File: config.mk
export PLATFORM = ihp-sg13g2
export DESIGN_NAME = adder_arbiter
export DESIGN_NICKNAME = d
export VERILOG_FILES = /design/src/rtl/adder_arbiter.sv
export SDC_FILE = /design/constraint.sdc
export NUM_CORES = 1
export LEC_CHECK = 0
export BUFFER_PORTS_ARGS = -buffer_cell sg13g2_buf_2
export CORE_MARGIN = 30
export CORE_UTILIZATION = 49
export DETAILED_ROUTE_END_ITERATION = 16
export GPL_TIMING_DRIVEN = 0
export HOLD_SLACK_MARGIN = 0.1
export MAX_ROUTING_LAYER = Metal4
export PLACE_DENSITY = 0.79
export SYNTH_ARGS = -nofsm -noshare
export SYNTH_HDL_FRONTEND = slang
export SYNTH_SLANG_ARGS = --single-unit
export TNS_END_PERCENT = 30
File: constraint.sdc
create_clock -name clk -period 2.5 [get_ports clk]
set_input_delay 0.5 -clock clk [delete_from_list [all_inputs] [get_ports clk]]
set_output_delay 0.5 -clock clk [all_outputs]
set_load 0.02 [all_outputs]
File: src/rtl/adder_arbiter.sv
// Two-requester round-robin front end sharing one carry-skip adder, with a
// single-entry result register. Optional grant counters under ADDER_ARBITER_STATS_EN.
module adder_arbiter_csa #(
  parameter int N = 32
) (
  input  logic [N-1:0] a_i,
  input  logic [N-1:0] b_i,
  input  logic         cin_i,
  output logic [N-1:0] sum_o,
  output logic         cout_o,
  output logic         ovf_o
);
  localparam int NB = N / 4;

  logic c, cb, pblk, p, g, c_msb;

  always_comb begin
    sum_o = '0;
    c     = cin_i;
    cb    = 1'b0;
    pblk  = 1'b0;
    p     = 1'b0;
    g     = 1'b0;
    c_msb = 1'b0;
    for (int k = 0; k < NB; k++) begin
      cb   = c;
      pblk = 1'b1;
      for (int j = 0; j < 4; j++) begin
        p = a_i[4*k+j] ^ b_i[4*k+j];
        g = a_i[4*k+j] & b_i[4*k+j];
        sum_o[4*k+j] = p ^ c;
        if (4*k+j == N-1) c_msb = c;
        c    = g | (p & c);
        pblk = pblk & p;
      end
      // all-propagate block: carry bypasses the ripple chain
      if (pblk) c = cb;
    end
    cout_o = c;
    ovf_o  = c_msb ^ c;
  end
endmodule

module adder_arbiter #(
  parameter int N = 32
) (
  input  logic         clk,
  input  logic         rst_n,
  input  logic         req0_valid,
  input  logic         req1_valid,
  output logic         req0_ready,
  output logic         req1_ready,
  input  logic [N-1:0] req0_a,
  input  logic [N-1:0] req0_b,
  input  logic [N-1:0] req1_a,
  input  logic [N-1:0] req1_b,
  input  logic         req0_cin,
  input  logic         req1_cin,
  output logic         resp_valid,
  input  logic         resp_ready,
  output logic         resp_id,
  output logic [N-1:0] resp_sum,
  output logic         resp_cout,
  output logic         resp_overflow
`ifdef ADDER_ARBITER_STATS_EN
  ,
  output logic [15:0]  grant_cnt0,
  output logic [15:0]  grant_cnt1
`endif
);
  typedef enum logic {EMPTY = 1'b0, FULL = 1'b1} state_e;

  state_e       state_q;
  logic         last_grant_q;
  logic         id_q, cout_q, ovf_q;
  logic [N-1:0] sum_q;

  logic         slot_free, gnt_any, gnt_id, accept;
  logic [N-1:0] op_a, op_b, sum_d;
  logic         op_cin, cout_d, ovf_d;

  assign slot_free  = (state_q == EMPTY) || resp_ready;
  assign gnt_any    = req0_valid | req1_valid;
  assign gnt_id     = (req0_valid & req1_valid) ? ~last_grant_q : req1_valid;
  assign accept     = rst_n & slot_free & gnt_any;
  assign req0_ready = accept & ~gnt_id;
  assign req1_ready = accept & gnt_id;

  assign op_a   = gnt_id ? req1_a   : req0_a;
  assign op_b   = gnt_id ? req1_b   : req0_b;
  assign op_cin = gnt_id ? req1_cin : req0_cin;

  adder_arbiter_csa #(.N(N)) u_csa (
    .a_i(op_a), .b_i(op_b), .cin_i(op_cin),
    .sum_o(sum_d), .cout_o(cout_d), .ovf_o(ovf_d)
  );

  always_ff @(posedge clk or negedge rst_n) begin
    if (!rst_n) begin
      state_q      <= EMPTY;
      last_grant_q <= 1'b1;
      id_q         <= 1'b0;
      sum_q        <= '0;
      cout_q       <= 1'b0;
      ovf_q        <= 1'b0;
    end else if (accept) begin
      state_q      <= FULL;
      last_grant_q <= gnt_id;
      id_q         <= gnt_id;
      sum_q        <= sum_d;
      cout_q       <= cout_d;
      ovf_q        <= ovf_d;
    end else if (resp_ready) begin
      state_q      <= EMPTY;
    end
  end

  assign resp_valid    = (state_q == FULL);
  assign resp_id       = id_q;
  assign resp_sum      = sum_q;
  assign resp_cout     = cout_q;
  assign resp_overflow = ovf_q;

`ifdef ADDER_ARBITER_STATS_EN
  logic [15:0] cnt0_q, cnt1_q;

  always_ff @(posedge clk or negedge rst_n) begin
    if (!rst_n) begin
      cnt0_q <= '0;
      cnt1_q <= '0;
    end else begin
      if (req0_ready && cnt0_q != 16'hFFFF) cnt0_q <= cnt0_q + 16'd1;
      if (req1_ready && cnt1_q != 16'hFFFF) cnt1_q <= cnt1_q + 16'd1;
    end
  end

  assign grant_cnt0 = cnt0_q;
  assign grant_cnt1 = cnt1_q;
`endif
endmodule
---- Yosys cells after proc, flatten, opt, wreduce, memory -nomap -nowiden ----
Index checks and enable logic that the tools add are counted.
Widths: inputs -> output; s select.
storage, ports and cells
  flip-flop bits (word level) ............. 37
  latch bits .............................. 0
  memory bits (writable) .................. 0
  memory bits (read-only) ................. 0
  bits of input ports ..................... 135
  output and inout port bits .............. 38
  logic and storage cells ................. 216
  memories ................................ 0
operators by class
  add/sub/neg operators ................... 0
  multiply operators ...................... 0
  divide/modulo/power cells ............... 0
  order comparisons ....................... 0
  equal/unequal tests ..................... 0
  shifts and indexed selects .............. 0
  muxes and demuxes ....................... 14
  bitwise gates (word level) .............. 194
  reduce and logical (&&, ||, !) cells .... 2
operators with widths
  cell               count
  $and 1x1->1        93
  $xor 1x1->1        65
  $mux 32            2
  $or 1x1->1         33
  $mux 1             12
  $not 1->1          3
  $reduce_bool 2->1  1
  $logic_or 1x1->1   1

---- Longest topological paths before layout ----
Gate-level depths: netlist (run 1).
  word-level depth ........................ 77
  gate-level depth with buffers ........... 18
  gate-level depth less buffers ........... 14

---- Hierarchy ----
A second synthesis (run 1) with hierarchy kept.
unflattened totals
  cells, all modules ...................... 442
  area, all modules ....................... 6867.1 µm²
modules (own cells, without submodules)
  module             times used  cells an instance  area each (µm²)  sequential area each (µm²)
  adder_arbiter      1           159                3937.2           1812.6
  adder_arbiter_csa  1           283                2929.9           0.0

---- Worst setup path after synthesis (run 1) ----
OpenSTA, ideal clock, no wires.
  path kind ............................... in2reg
  start point ............................. input port req0_valid
  end point ............................... register sum_q[30], in the netlist resp_sum[30]
  setup time .............................. 126 ps
  arrival time ............................ 2554 ps
  required time ........................... 2374 ps
  path slack .............................. -180 ps
  stages on the path ...................... 17
  buffers on the path ..................... 3
  cells stage by stage .................... nor2b_2 -> buf_8 -> buf_16 -> o21ai_1 -> a22oi_1 -> a221oi_1 -> a22oi_1 -> buf_4 -> nor3_2 -> a21oi_2 -> or4_1 -> a221oi_1 -> nor4_2 -> a221oi_1 -> xor2_1 -> a221oi_1 -> o21ai_1
on the way
  cells in the longest elaborated chain, start to end .. 72
  elaborated cells between the ends (all ways) .. 157
  those cells by class .................... mux: 11; bitwise: 146
RTL lines
  element                     line    text
  start, declared             49      input logic req0_valid,
  $and 1x1->1                 84      assign gnt_id = (req0_valid & req1_valid) ? ~last_grant_q : req1_valid;
  $mux 1                      84
  $mux 32 (on tied branches)  89, 90
  $xor 1x1->1                 29      p = a_i[4*k+j] ^ b_i[4*k+j];
  $and 1x1->1                 33      c = g | (p & c);
  $or 1x1->1                  33
  $and 1x1->1                 33
  $or 1x1->1                  33
  (+56 left out)              --
  $and 1x1->1                 33
  $or 1x1->1                  33
  $mux 1                      37      if (pblk) c = cb;
  $and 1x1->1                 33
  $or 1x1->1                  33
  $and 1x1->1                 33
  $or 1x1->1                  33
  $xor 1x1->1                 31      sum_o[4*k+j] = p ^ c;
  end signal, assigned        110     sum_q <= sum_d;
  end, declared               76      logic [N-1:0] sum_q;
Several ways; a longest one is shown, not always the timed one.
A chain may end at the register's enable or synchronous reset.

---- Worst setup path in the final report (run 1) ----
  start point ............................. input port req0_valid
  end point ............................... register sum_q[14], in the netlist resp_sum[14]
on the way
  cells in the longest elaborated chain, start to end .. 36
  elaborated cells between the ends (all ways) .. 77
  those cells by class .................... mux: 7; bitwise: 70
RTL lines
  element                     line
  $and 1x1->1                 84
  $mux 1                      84
  $mux 32 (on tied branches)  89, 90
  $xor 1x1->1                 29
  $and 1x1->1                 33
  $or 1x1->1                  33
  $and 1x1->1                 33
  $or 1x1->1                  33
  (+20 left out)              --
  $and 1x1->1                 33
  $or 1x1->1                  33
  $mux 1                      37
  $and 1x1->1                 33
  $or 1x1->1                  33
  $and 1x1->1                 33
  $or 1x1->1                  33
  $xor 1x1->1                 31
Several ways; a longest one is shown, not always the timed one.

==> results of run 1 <==
## stage by stage
| step | setup TNS, ns | hold WS, ns |
|---|---|---|
| 2_1_floorplan | -0.582 | 0.309 |
| 3_3_place_gp | -5.27 | 0.271 |
| 3_5_place_dp | -18.85 | 0.276 |
| 4_1_cts | -3.15 | 0.289 |
| 5_1_grt | -5.55 | 0.296 |
| 6_report | -4.34 | 0.286 |
## per-layer routing
metal	share of wire, %	wire length (µm)	vias up
Metal5	0	0	-
Metal4	9.5	2840	0
Metal3	41	12300	433
Metal2	49	14700	2860
Metal1	-	-	2942
## state kept, by name, indices dropped and copies added, names as in the netlist
| signal | count |
|---|---|
| resp_sum | 32 |
| last_grant_q | 1 |
| resp_cout | 1 |
| resp_id | 1 |
| resp_overflow | 1 |
| resp_valid | 1 |
## timing repair
action / CTS / global route
hold buffers: 0 / 0
endpoints found under the setup margin: 28 / 14
setup buffers: 50 / 44
gates cloned: 0 / 0
gates resized for setup: 64 / 11
pin swaps: 52 / 36
## critical path, delay by kind of cell
| family | cells | cell delay [ns] |
|---|---|---|
| xor+xnor | 1 | 0.08 |
| compound gates | 2 | 0.24 |
| simple gates | 2 | 0.12 |
| buf+inv | 31 | 2.36 |
## path summary, 6_finish.rpt
path,endpoint,cells past startpoint,slack (ns),startpoint
worst min register to register,resp_sum[12],2,0.29,resp_sum[12]
worst max-delay path,resp_sum[14],36,-0.71,req0_valid
min in group asynchronous,resp_valid,2,0.63,rst_n
max in group asynchronous,resp_sum[14],3,1.46,rst_n
worst min-delay path,resp_sum[12],2,0.29,resp_sum[12]
worst max register to register,resp_sum[14],35,-0.63,last_grant_q
## cells by family (layout without fill, tap and decap cells)
kind of cell	count (synthesis)	in the layout	synth area share, %
muxes	14	14	3.05
AOI/OAI and AO/OA	206	206	25.1
buffers and inverters	66	354	7.16
xor gates and xnor gates	94	94	16.4
and+or+nand+nor	251	251	26.6
DFF	37	37	21.7
## cell usage after synthesis (10+ instances only)
| master | n | area [µm²] |
|---|---|---|
| nand2b_1 | 11 | 99.8 |
| nor2_1 | 47 | 341 |
| a21o_1 | 16 | 203 |
| inv_1 | 23 | 125 |
| a21oi_1 | 48 | 435 |
| buf_1 | 24 | 174 |
| and2_1 | 18 | 163 |
| nand4_1 | 10 | 109 |
| nand2_1 | 79 | 573 |
| o21ai_1 | 96 | 871 |
| nand3_1 | 20 | 181 |
| mux2_1 | 14 | 254 |
| or2_1 | 12 | 109 |
| xnor2_1 | 61 | 885 |
| a22oi_1 | 23 | 250 |
| xor2_1 | 33 | 479 |
| dfrbpq_1 | 37 | 1810 |
| nor3_1 | 17 | 154 |
| a221oi_1 | 20 | 290 |
## cell type report
class / count / area, µm² / share of cell area, %
clock buffer: 9 / 131 / 1.16
timing repair buffer: 279 / 2690 / 23.9
multi-input combinational: 565 / 6020 / 53.4
clock inverter: 3 / 16.3 / 0.145
buffer: 39 / 474 / 4.20
sequential: 37 / 1810 / 16.1
inverter: 24 / 136 / 1.21
## where the power goes
group          switching, mW  total, mW  internal, mW
Clock                  0.167      0.304         0.136
Sequential            0.0580       1.09          1.04
Combinational          0.728       1.31         0.577
Total                  0.953       2.70          1.75
==> impl_results.md, run 1 <==
- Chip Height: 190 µm
- Post-route ant nets: 0
- Outcome: complete, but fails checks
- Max Clk Rate: 0.312 GHz
- Antenna diode count: 0
- Per-cell routed wire length: 31.2 µm
- First-pass GRT wire length: 41.7 mm
- Area added between synthesis and finish: 35.2%
- Metal3 Usage GRT: 15.3%
- Worst setup SP type: input port
- Global-route usage over all layers: 14.3%
- Worst-Skew Late Latency: 0.23 ns
- FF+latch count, synth: 37
- Via-to-Cell Ratio: 6.52
- Gr busiest metal: Metal2
- Minimum clock period after layout: 3.21 ns
- Overall routed net length: 29.8 mm
- Total CTS buffers: 9
- DIE WIDTH: 190 µm
- Metal4 GRT Util: 0.552%
- Worst Path Max Fanout: 8
- Synth Instances: 668
- Worst EP arrival: 3.31 ns
- Slowest cell on crit path: o21ai_1
- Largest net degree at the start of global routing: 9
- Max VDD drop: 5.48 mV
- Pwr Total: 2.70 mW
- Commonest non-fill, non-tap cells in the layout: 184 x buf_2, 106 x buf_1, 96 x o21ai_1
- Least-Margin Pin Slew: 0.303 ns
- Post-Place Cells: 867
- CP peak stage delay: 0.15 ns
- Clock Skews: 0.00932 ns
- Placed Area: 10100 µm²
- Failing checks: setup timing
- Core area: 16700 µm²
- Initial DRC count: 556
- Cell row count: 34
- TAP cells: 0
- Slew margin rel.: 87.9%
- Share of post-route cells with drive strength above 1: 26.4%
- Warning count from the yosys run: 1
- Max-slew violations: 0
- Initial core utilization: 49.9%
- Die area: 36300 µm²
- Non-Filler Instances: 956
- # DRC: 0
- Tcrit/Tclk final: 128%
- Maxcap violations: 0
- P_leak: 422 nW
- GPL Wtd Cong: 0.749
- CTS sink count: 37
- Total grt overflow: 0
- Avg Inst Size Synth: 12.5 µm²
- H-tree levels: 3
- Mapped cell area: 8340 µm²
- Commonest non-fill, non-tap cell in the layout: buf_2
- FILL cells: 854
- DR vias: 6235
- PnR worst setup slack: -0.706 ns
- HPWL after detailed placement: 23.9 mm
- Final instance area: 11300 µm²
- Clock-pin slew on the worst setup and hold paths: 0.05 ns
- Vias in the first global route: 5760
- Final Util: 67.5%
- Root buf cell: buf_4
- I/O Buffers: 166
- Clock tree buffer depth: 2
- Post-synthesis sequential area ratio: 21.7%
- Cell area power density: 240 nW/µm²
- Synth Flop Type: dfrbpq_1
- Place WS: -1.17 ns
- Post-synth cell types: 38
- Max-fanout violation count: 0
- Syn nets: 803
- Unrepaired setup endpoints after global routing: true
- Antenna violations before repair: 0
- CP dominant cell by count: buf_1
- TritonCTS clock tree: built
- Critical path class: input port to flip-flop
- Hold Vio Cnt, Final: 0
- Critical Path Sink Type: flip-flop
- Required time worst endpoint: 2.60 ns
- First drt pass iteration count: 4
- Ports: 173
- Worst hold path class: flip-flop to flip-flop
- Metal2 Use GR: 26.8%
- Setup violators final: 11
- Nets: 1090
Note: power is estimated with default switching activity, not from simulation.
==> inputs of run 2 (changes only) <==
- CORE_UTILIZATION: 49 -> 47
- SYNTH_HIERARCHICAL: not set -> 1
==> run 2 against run 1 <==
The run still ends with setup timing unresolved. Largest cell class unchanged. Critical endpoint is now resp_overflow. Clock power is 9.5% lower. Highest routed layer unchanged. Sequential power rose by 16%. Global-route usage fell by 2.9 points.
==> impl_results.md, run 2 <==
- Per-cell routed wire length: 29.1 µm
- Area added between synthesis and finish: 41.5%
- Nets: 856
- Post-synthesis sequential area ratio: 26.4%
- Worst EP arrival: 2.85 ns
- Warning count from the yosys run: 4
- Initial core utilization: 48.6%
- Slew margin rel.: 88.7%
- H-tree levels: 3
- Overall routed net length: 21.0 mm
- Vias in the first global route: 4311
- Worst Reg-to-Reg Cells: 21
- Clock Skews: 0.00828 ns
- DIE WIDTH: 181 µm
- FF+latch count, synth: 37
- Minimum clock period after layout: 2.73 ns
- Via-to-Cell Ratio: 5.94
- Critical path buffers and inverters: 8
- Placed Area: 8590 µm²
- Stages on worst setup path: 22
- Combinational power share: 49.8%
- Critical Path Start: req0_valid
- Global-route usage over all layers: 11.4%
- HPWL after detailed placement: 16.8 mm
- Chip Height: 181 µm
- Syn nets: 577
- # DRC: 0
- PnR worst setup slack: -0.234 ns
- Clock tree buffer depth: 2
- Antenna diode count: 0
- Worst-path cell chain: buf_16 > nand2b_2 > nand2_2 > buf_8 > buf_16 > buf_16 > buf_16 > mux2_1 > xnor2_1 > buf_1 > nor4_2 > nand4_1 > o21ai_1 > buf_2 > nand3b_1 > a22oi_1 > buf_2 > o21ai_1 > and3_2 > a21o_1 > o21ai_1 > mux2_1
- Synth Instances: 442
- Area leader, netlist: mux2_1
- Total CTS buffers: 9
- Commonest non-fill, non-tap cells in the layout: 188 x buf_2, 90 x mux2_1, 71 x buf_1
- Worst hold path class: flip-flop to flip-flop
- P_leak: 348 nW
- Setup violators final: 14
- CP peak stage delay: 0.18 ns
- Root buf cell: buf_4
- Worst setup SP type: input port
- Critical Path Sink Type: flip-flop
- Clock power share: 9.0%
- Total net switching power: 997 µW
- Tcrit/Tclk final: 109%
- Place WS: -1.30 ns
- Initial DRC count: 320
- Sequential power share: 41.2%
- First drt pass iteration count: 5
- Post-synth cell types: 28
- Slowest cell on crit path: and3_2
- P_int: 2.06 mW
- Total grt overflow: 0
- I/O Buffers: 172
- Flop2flop setup slack: -0.16 ns
- GPL Wtd Cong: 0.724
- Top delay family on crit path: buffers and inverters
- TAP cells: 0
- Avg Inst Size Synth: 15.5 µm²
- Max-fanout violation count: 0
- Worst setup endpoint: resp_overflow
- DR vias: 4292
- Worst Path Max Fanout: 8
- Max VDD drop: 6.26 mV
- HP Start: resp_id
- TritonCTS clock tree: built
- CTS sink count: 37
- Synth Flop Type: dfrbpq_1
- Worst-Skew Late Latency: 0.23 ns
- Ranking of synthesized cells by area: mux2_1 26%, dfrbpq_1 26%, xnor2_1 8.7%
- Largest net degree at the start of global routing: 9
- Count leader, synth: mux2_1
- Antenna violations before repair: 0
- Die area: 32700 µm²
- Outcome: complete, but fails checks
- Worst reg2reg endpoint: resp_overflow
- Least-Margin Pin Slew: 0.285 ns
- Required time worst endpoint: 2.61 ns
- First-pass GRT wire length: 30.7 mm
- FF-to-FF Start: last_grant_q
- Max Clk Rate: 0.366 GHz
- Pwr Total: 3.06 mW
- Final instance area: 9710 µm²
- Maxcap violations: 0
- Cell row count: 31
- Clock-pin slew on the worst setup and hold paths: 0.05 ns
- CP dominant cell by count: buf_16
- Cell area power density: 315 nW/µm²
- Critical path class: input port to flip-flop
- Max reg flops: 32
- Hold Vio Cnt, Final: 0
- Core area: 14100 µm²
- Mapped cell area: 6870 µm²
- Ports: 173
- Synth top cells by count: 100 x mux2_1, 41 x xnor2_1, 37 x dfrbpq_1
- Switching share of power: 32.6%
- Unrepaired setup endpoints after global routing: true
- Commonest non-fill, non-tap cell in the layout: buf_2
- Failing checks: setup timing
- Max-slew violations: 0
- Post-route ant nets: 0
- Share of the synthesized area in the top cell type: 26.4%
- Share of post-route cells with drive strength above 1: 35.7%
run 2: worst min-delay path: stages (launching register included):
cell and delay [ns]:
dfrbpq_1 0.19, inv_1 0.04, o21ai_1 0.06
run 2: repair_timing:
| item | in CTS | in global routing |
|---|---|---|
| endpoints found under the hold margin | 0 | 0 |
| pin swaps | 25 | 26 |
| setup buffers | 66 | 16 |
| endpoints found under the setup margin | 26 | 26 |
| gates resized for setup | 54 | 26 |
| hold buffers | 0 | 0 |
run 2: kinds of logic after synthesis:
| family | Yosys count | share of synthesized area, % |
|---|---|---|
| compound gates | 79 | 11.7 |
| xor+xnor | 63 | 13.3 |
| buf+inv | 28 | 4.76 |
| flops | 37 | 26.4 |
| mux | 100 | 26.4 |
| simple gates | 135 | 17.4 |
run 2: worst min path at each step:
stage	to	cells past startpoint
2_1_floorplan	last_grant_q	1
3_3_place_gp	resp_id	2
3_5_place_dp	resp_id	2
4_1_cts	resp_id	2
5_1_grt	resp_sum[11]	1
6_report	resp_id	2
run 2: layout make-up:
type,instances,area [µm²]
Clock buffer,9,131
Clock inverter,3,16.3
Inverter,15,81.6
Multi-Input combinational cell,377,4890
Buffer,13,287
Timing Repair Buffer,268,2490
Sequential cell,37,1810
Fill cell,707,4400
run 2: per-stage QoR:
| stage | TNS, ns | utilization (%) | hold WS [ns] | std cells |
|---|---|---|---|---|
| after global placement | -7.12 | 59.9 | 0.291 | 614 |
| after global routing | -4.76 | 68.8 | 0.329 | 722 |
| after floorplan | -0.0932 | - | 0.297 | 442 |
| after CTS | -1.29 | 67.5 | 0.313 | 710 |
| after detailed placement | -24.08 | 60.9 | 0.299 | 632 |
| final | -1.74 | 68.8 | 0.316 | 722 |
run 2: power groups by stage:
stage          registers, mW  clock network (mW)  logic [mW]
2_1_floorplan           1.40                   0       0.720
3_3_place_gp            1.26                   0        1.29
3_5_place_dp            1.27                   0        1.34
4_1_cts                 1.26               0.283        1.47
5_1_grt                 1.28               0.306        1.64
6_report                1.26               0.275        1.52
run 2: per-layer routing:
| metal | GRT usage, % | vias up | routed length, µm |
|---|---|---|---|
| Metal3 | 12.1 | 169 | 8530 |
| Metal1 | - | 2161 | - |
| Metal5 | - | - | 0 |
| Metal4 | 0.213 | 0 | 1030 |
| Metal2 | 21.6 | 1962 | 11500 |
==> inputs of run 3 (changes only) <==
- ABC_AREA: not set -> 1
- PLACE_DENSITY: 0.79 -> 0.8
==> run 3 against run 2 <==
The run still ends with setup timing unresolved. Core utilization shrank 2.6 points. Synthesized cell count grew 24%. Sequential share of layout area grew 0.88 points. Critical endpoint is now resp_sum[31].
==> impl_results.md, run 3 <==
- Hold Vio Cnt, Final: 0
- Overall routed net length: 19.7 mm
- Hold Buf Count CTS: 0
- Critical path class: input port to flip-flop
- Die area: 32400 µm²
- Share of the synthesized area in the top cell type: 26.8%
- I/O Buffers: 172
- Root buf cell: buf_4
- Required time worst endpoint: 2.61 ns
- Total CTS buffers: 9
- Nets: 929
- # DRC: 0
- Slew margin rel.: 85.9%
- Share of post-route cells with drive strength above 1: 43.5%
- Final instance area: 9280 µm²
- Per-cell routed wire length: 24.7 µm
- Critical Path Sink Type: flip-flop
- HPWL after detailed placement: 16.8 mm
- Unrepaired setup endpoints after global routing: true
- First drt pass iteration count: 4
- Mapped cell area: 6770 µm²
- Slowest cell on crit path: o21ai_1
- Flop2flop setup slack: -1.65 ns
- P_leak: 363 nW
- DIE WIDTH: 180 µm
- Ranking of synthesized cells by area: dfrbpq_1 27%, nand2_2 19%, nand2_1 13%
- Post-synthesis sequential area ratio: 26.8%
- Place WS: -2.57 ns
- Synth top cells by count: 120 x nand2_1, 119 x nand2_2, 71 x inv_1
- Critical path buffers and inverters: 6
- Post-synth cell types: 21
- Worst Reg-to-Reg Cells: 74
- Worst reg2reg endpoint: resp_sum[31]
- TAP cells: 0
- Synth Instances: 549
- Warning count from the yosys run: 4
- HP Start: resp_sum[6]
- Worst Path Max Fanout: 6
- Placed Area: 8660 µm²
- Worst-Skew Late Latency: 0.22 ns
- Clock Skews: 0.00630 ns
- Synth Flop Type: dfrbpq_1
- Post-route ant nets: 0
- Worst hold path class: flip-flop to flip-flop
- Largest net degree at the start of global routing: 9
- TritonCTS clock tree: built
- Tcrit/Tclk final: 169%
- Area added between synthesis and finish: 37.1%
- Initial core utilization: 48.3%
- Maxcap violations: 0
- Area leader, netlist: dfrbpq_1
- First-pass GRT wire length: 27.4 mm
- Max-slew violations: 0
- Worst EP arrival: 4.34 ns
- CP dominant cell by count: nand2_2
- Clock-pin slew on the worst setup and hold paths: 0.04 ns
- Top delay family on crit path: simple AND/OR/NAND/NOR gates
- Core area: 14000 µm²
- Antenna violations before repair: 0
- FF+latch count, synth: 37
- Chip Height: 180 µm
- Antenna diode count: 0
- Hold EP: resp_sum[6]
- CTS sink count: 37
- Syn nets: 684
- Max reg flops: 32
- Failing checks: setup timing
- Max-fanout violation count: 0
- Max Clk Rate: 0.236 GHz
- Count leader, synth: nand2_1
- CP peak stage delay: 0.12 ns
- Total grt overflow: 0
- DR vias: 4032
- Global-route usage over all layers: 10.7%
- Ports: 173
- Via-to-Cell Ratio: 5.07
- Worst setup SP type: input port
- GPL Wtd Cong: 0.713
- Setup TNS: -21.69 ns
- Cell area power density: 290 nW/µm²
- Setup violators final: 22
- Cell row count: 31
- H-tree levels: 3
- Avg Inst Size Synth: 12.3 µm²
- Hold Crit Depth: 2
- Minimum clock period after layout: 4.24 ns
- Commonest non-fill, non-tap cell in the layout: buf_2
- Vias in the first global route: 3974
- Least-Margin Pin Slew: 0.354 ns
- PnR worst setup slack: -1.74 ns
- FF-to-FF Start: last_grant_q
- Max VDD drop: 5.41 mV
- Initial DRC count: 195
- Commonest non-fill, non-tap cells in the layout: 178 x buf_2, 126 x nand2_2, 113 x nand2_1
- Outcome: complete, but fails checks
- Clock tree buffer depth: 2
## run 3: cell count changes after synthesis, sizes merged, moves of 36 or more
| cell | delta |
|---|---|
| inv | +58 |
| mux2 | -100 |
| nand2 | +212 |
| o21ai | +36 |
| xnor2 | -40 |
| xor2 | +38 |
## run 3: cell type report
cell class / instances / area, µm²
clock buffers: 9 / 131
clock inverters: 3 / 16.3
fillers: 773 / 4730
multi-input cells: 412 / 4100
inverters: 73 / 405
repair buffers: 234 / 2220
flip-flops and latches: 37 / 1810
plain buffers: 27 / 593
## run 3: timing repair
action	in CTS	in global routing
gates cloned	0	0
pin swaps	18	12
resized for setup	22	10
setup buffers	2	28
setup endpoints to repair	26	34
## run 3: logic make-up (layout without fill, tap and decap cells)
family | after synthesis | count (layout) | share of synthesized area [%]
xor gates and xnor gates | 61 | 61 | 13.1
AOI/OAI and AO/OA | 67 | 67 | 8.98
and+or+nand+nor | 284 | 284 | 38.1
buffers and inverters | 100 | 346 | 13.1
DFF | 37 | 37 | 26.8
## run 3: how the worst max path moves through the flow
stage                     startpoint             to  slack, ns  cells past startpoint
after global routing      req0_valid   resp_sum[31]      -2.06                     74
after global placement    req0_valid   resp_sum[31]      -1.97                     72
after detailed placement  req0_valid   resp_sum[31]      -2.57                     74
final                     req0_valid   resp_sum[31]      -1.74                     74
after CTS                 req0_valid   resp_sum[31]      -1.90                     74
after floorplan           req0_valid  resp_overflow      -1.59                     72
## run 3: per-layer routing
layer	global-route usage (%)	wire [µm]	up-vias
Metal1	-	-	2187
Metal2	19.4	10700	1736
Metal3	12.0	8290	109
Metal4	0.281	708	0
Metal5	-	0	-
## run 3: worst min-delay path, cell delays in order (launching register included)
cell,delay (ns)
dfrbpq_1,0.19
nand2_2,0.04
nand2_2,0.03
## run 3: where the power goes
part,switching (mW),internal [mW]
clock,0.145,0.136
combinational,0.675,0.574
sequential,0.0824,1.07
total,0.902,1.78
## run 3: per-stage QoR
step | hold WS (ns) | power, mW | std cells | util (%)
final | 0.288 | 2.69 | 795 | 66.3
after global routing | 0.305 | 2.84 | 795 | 66.3
after CTS | 0.292 | 2.65 | 767 | 64.2
after detailed placement | 0.279 | 2.34 | 753 | 61.8
after global placement | 0.275 | 2.28 | 721 | 60.2
after floorplan | 0.281 | 1.93 | 549 | -
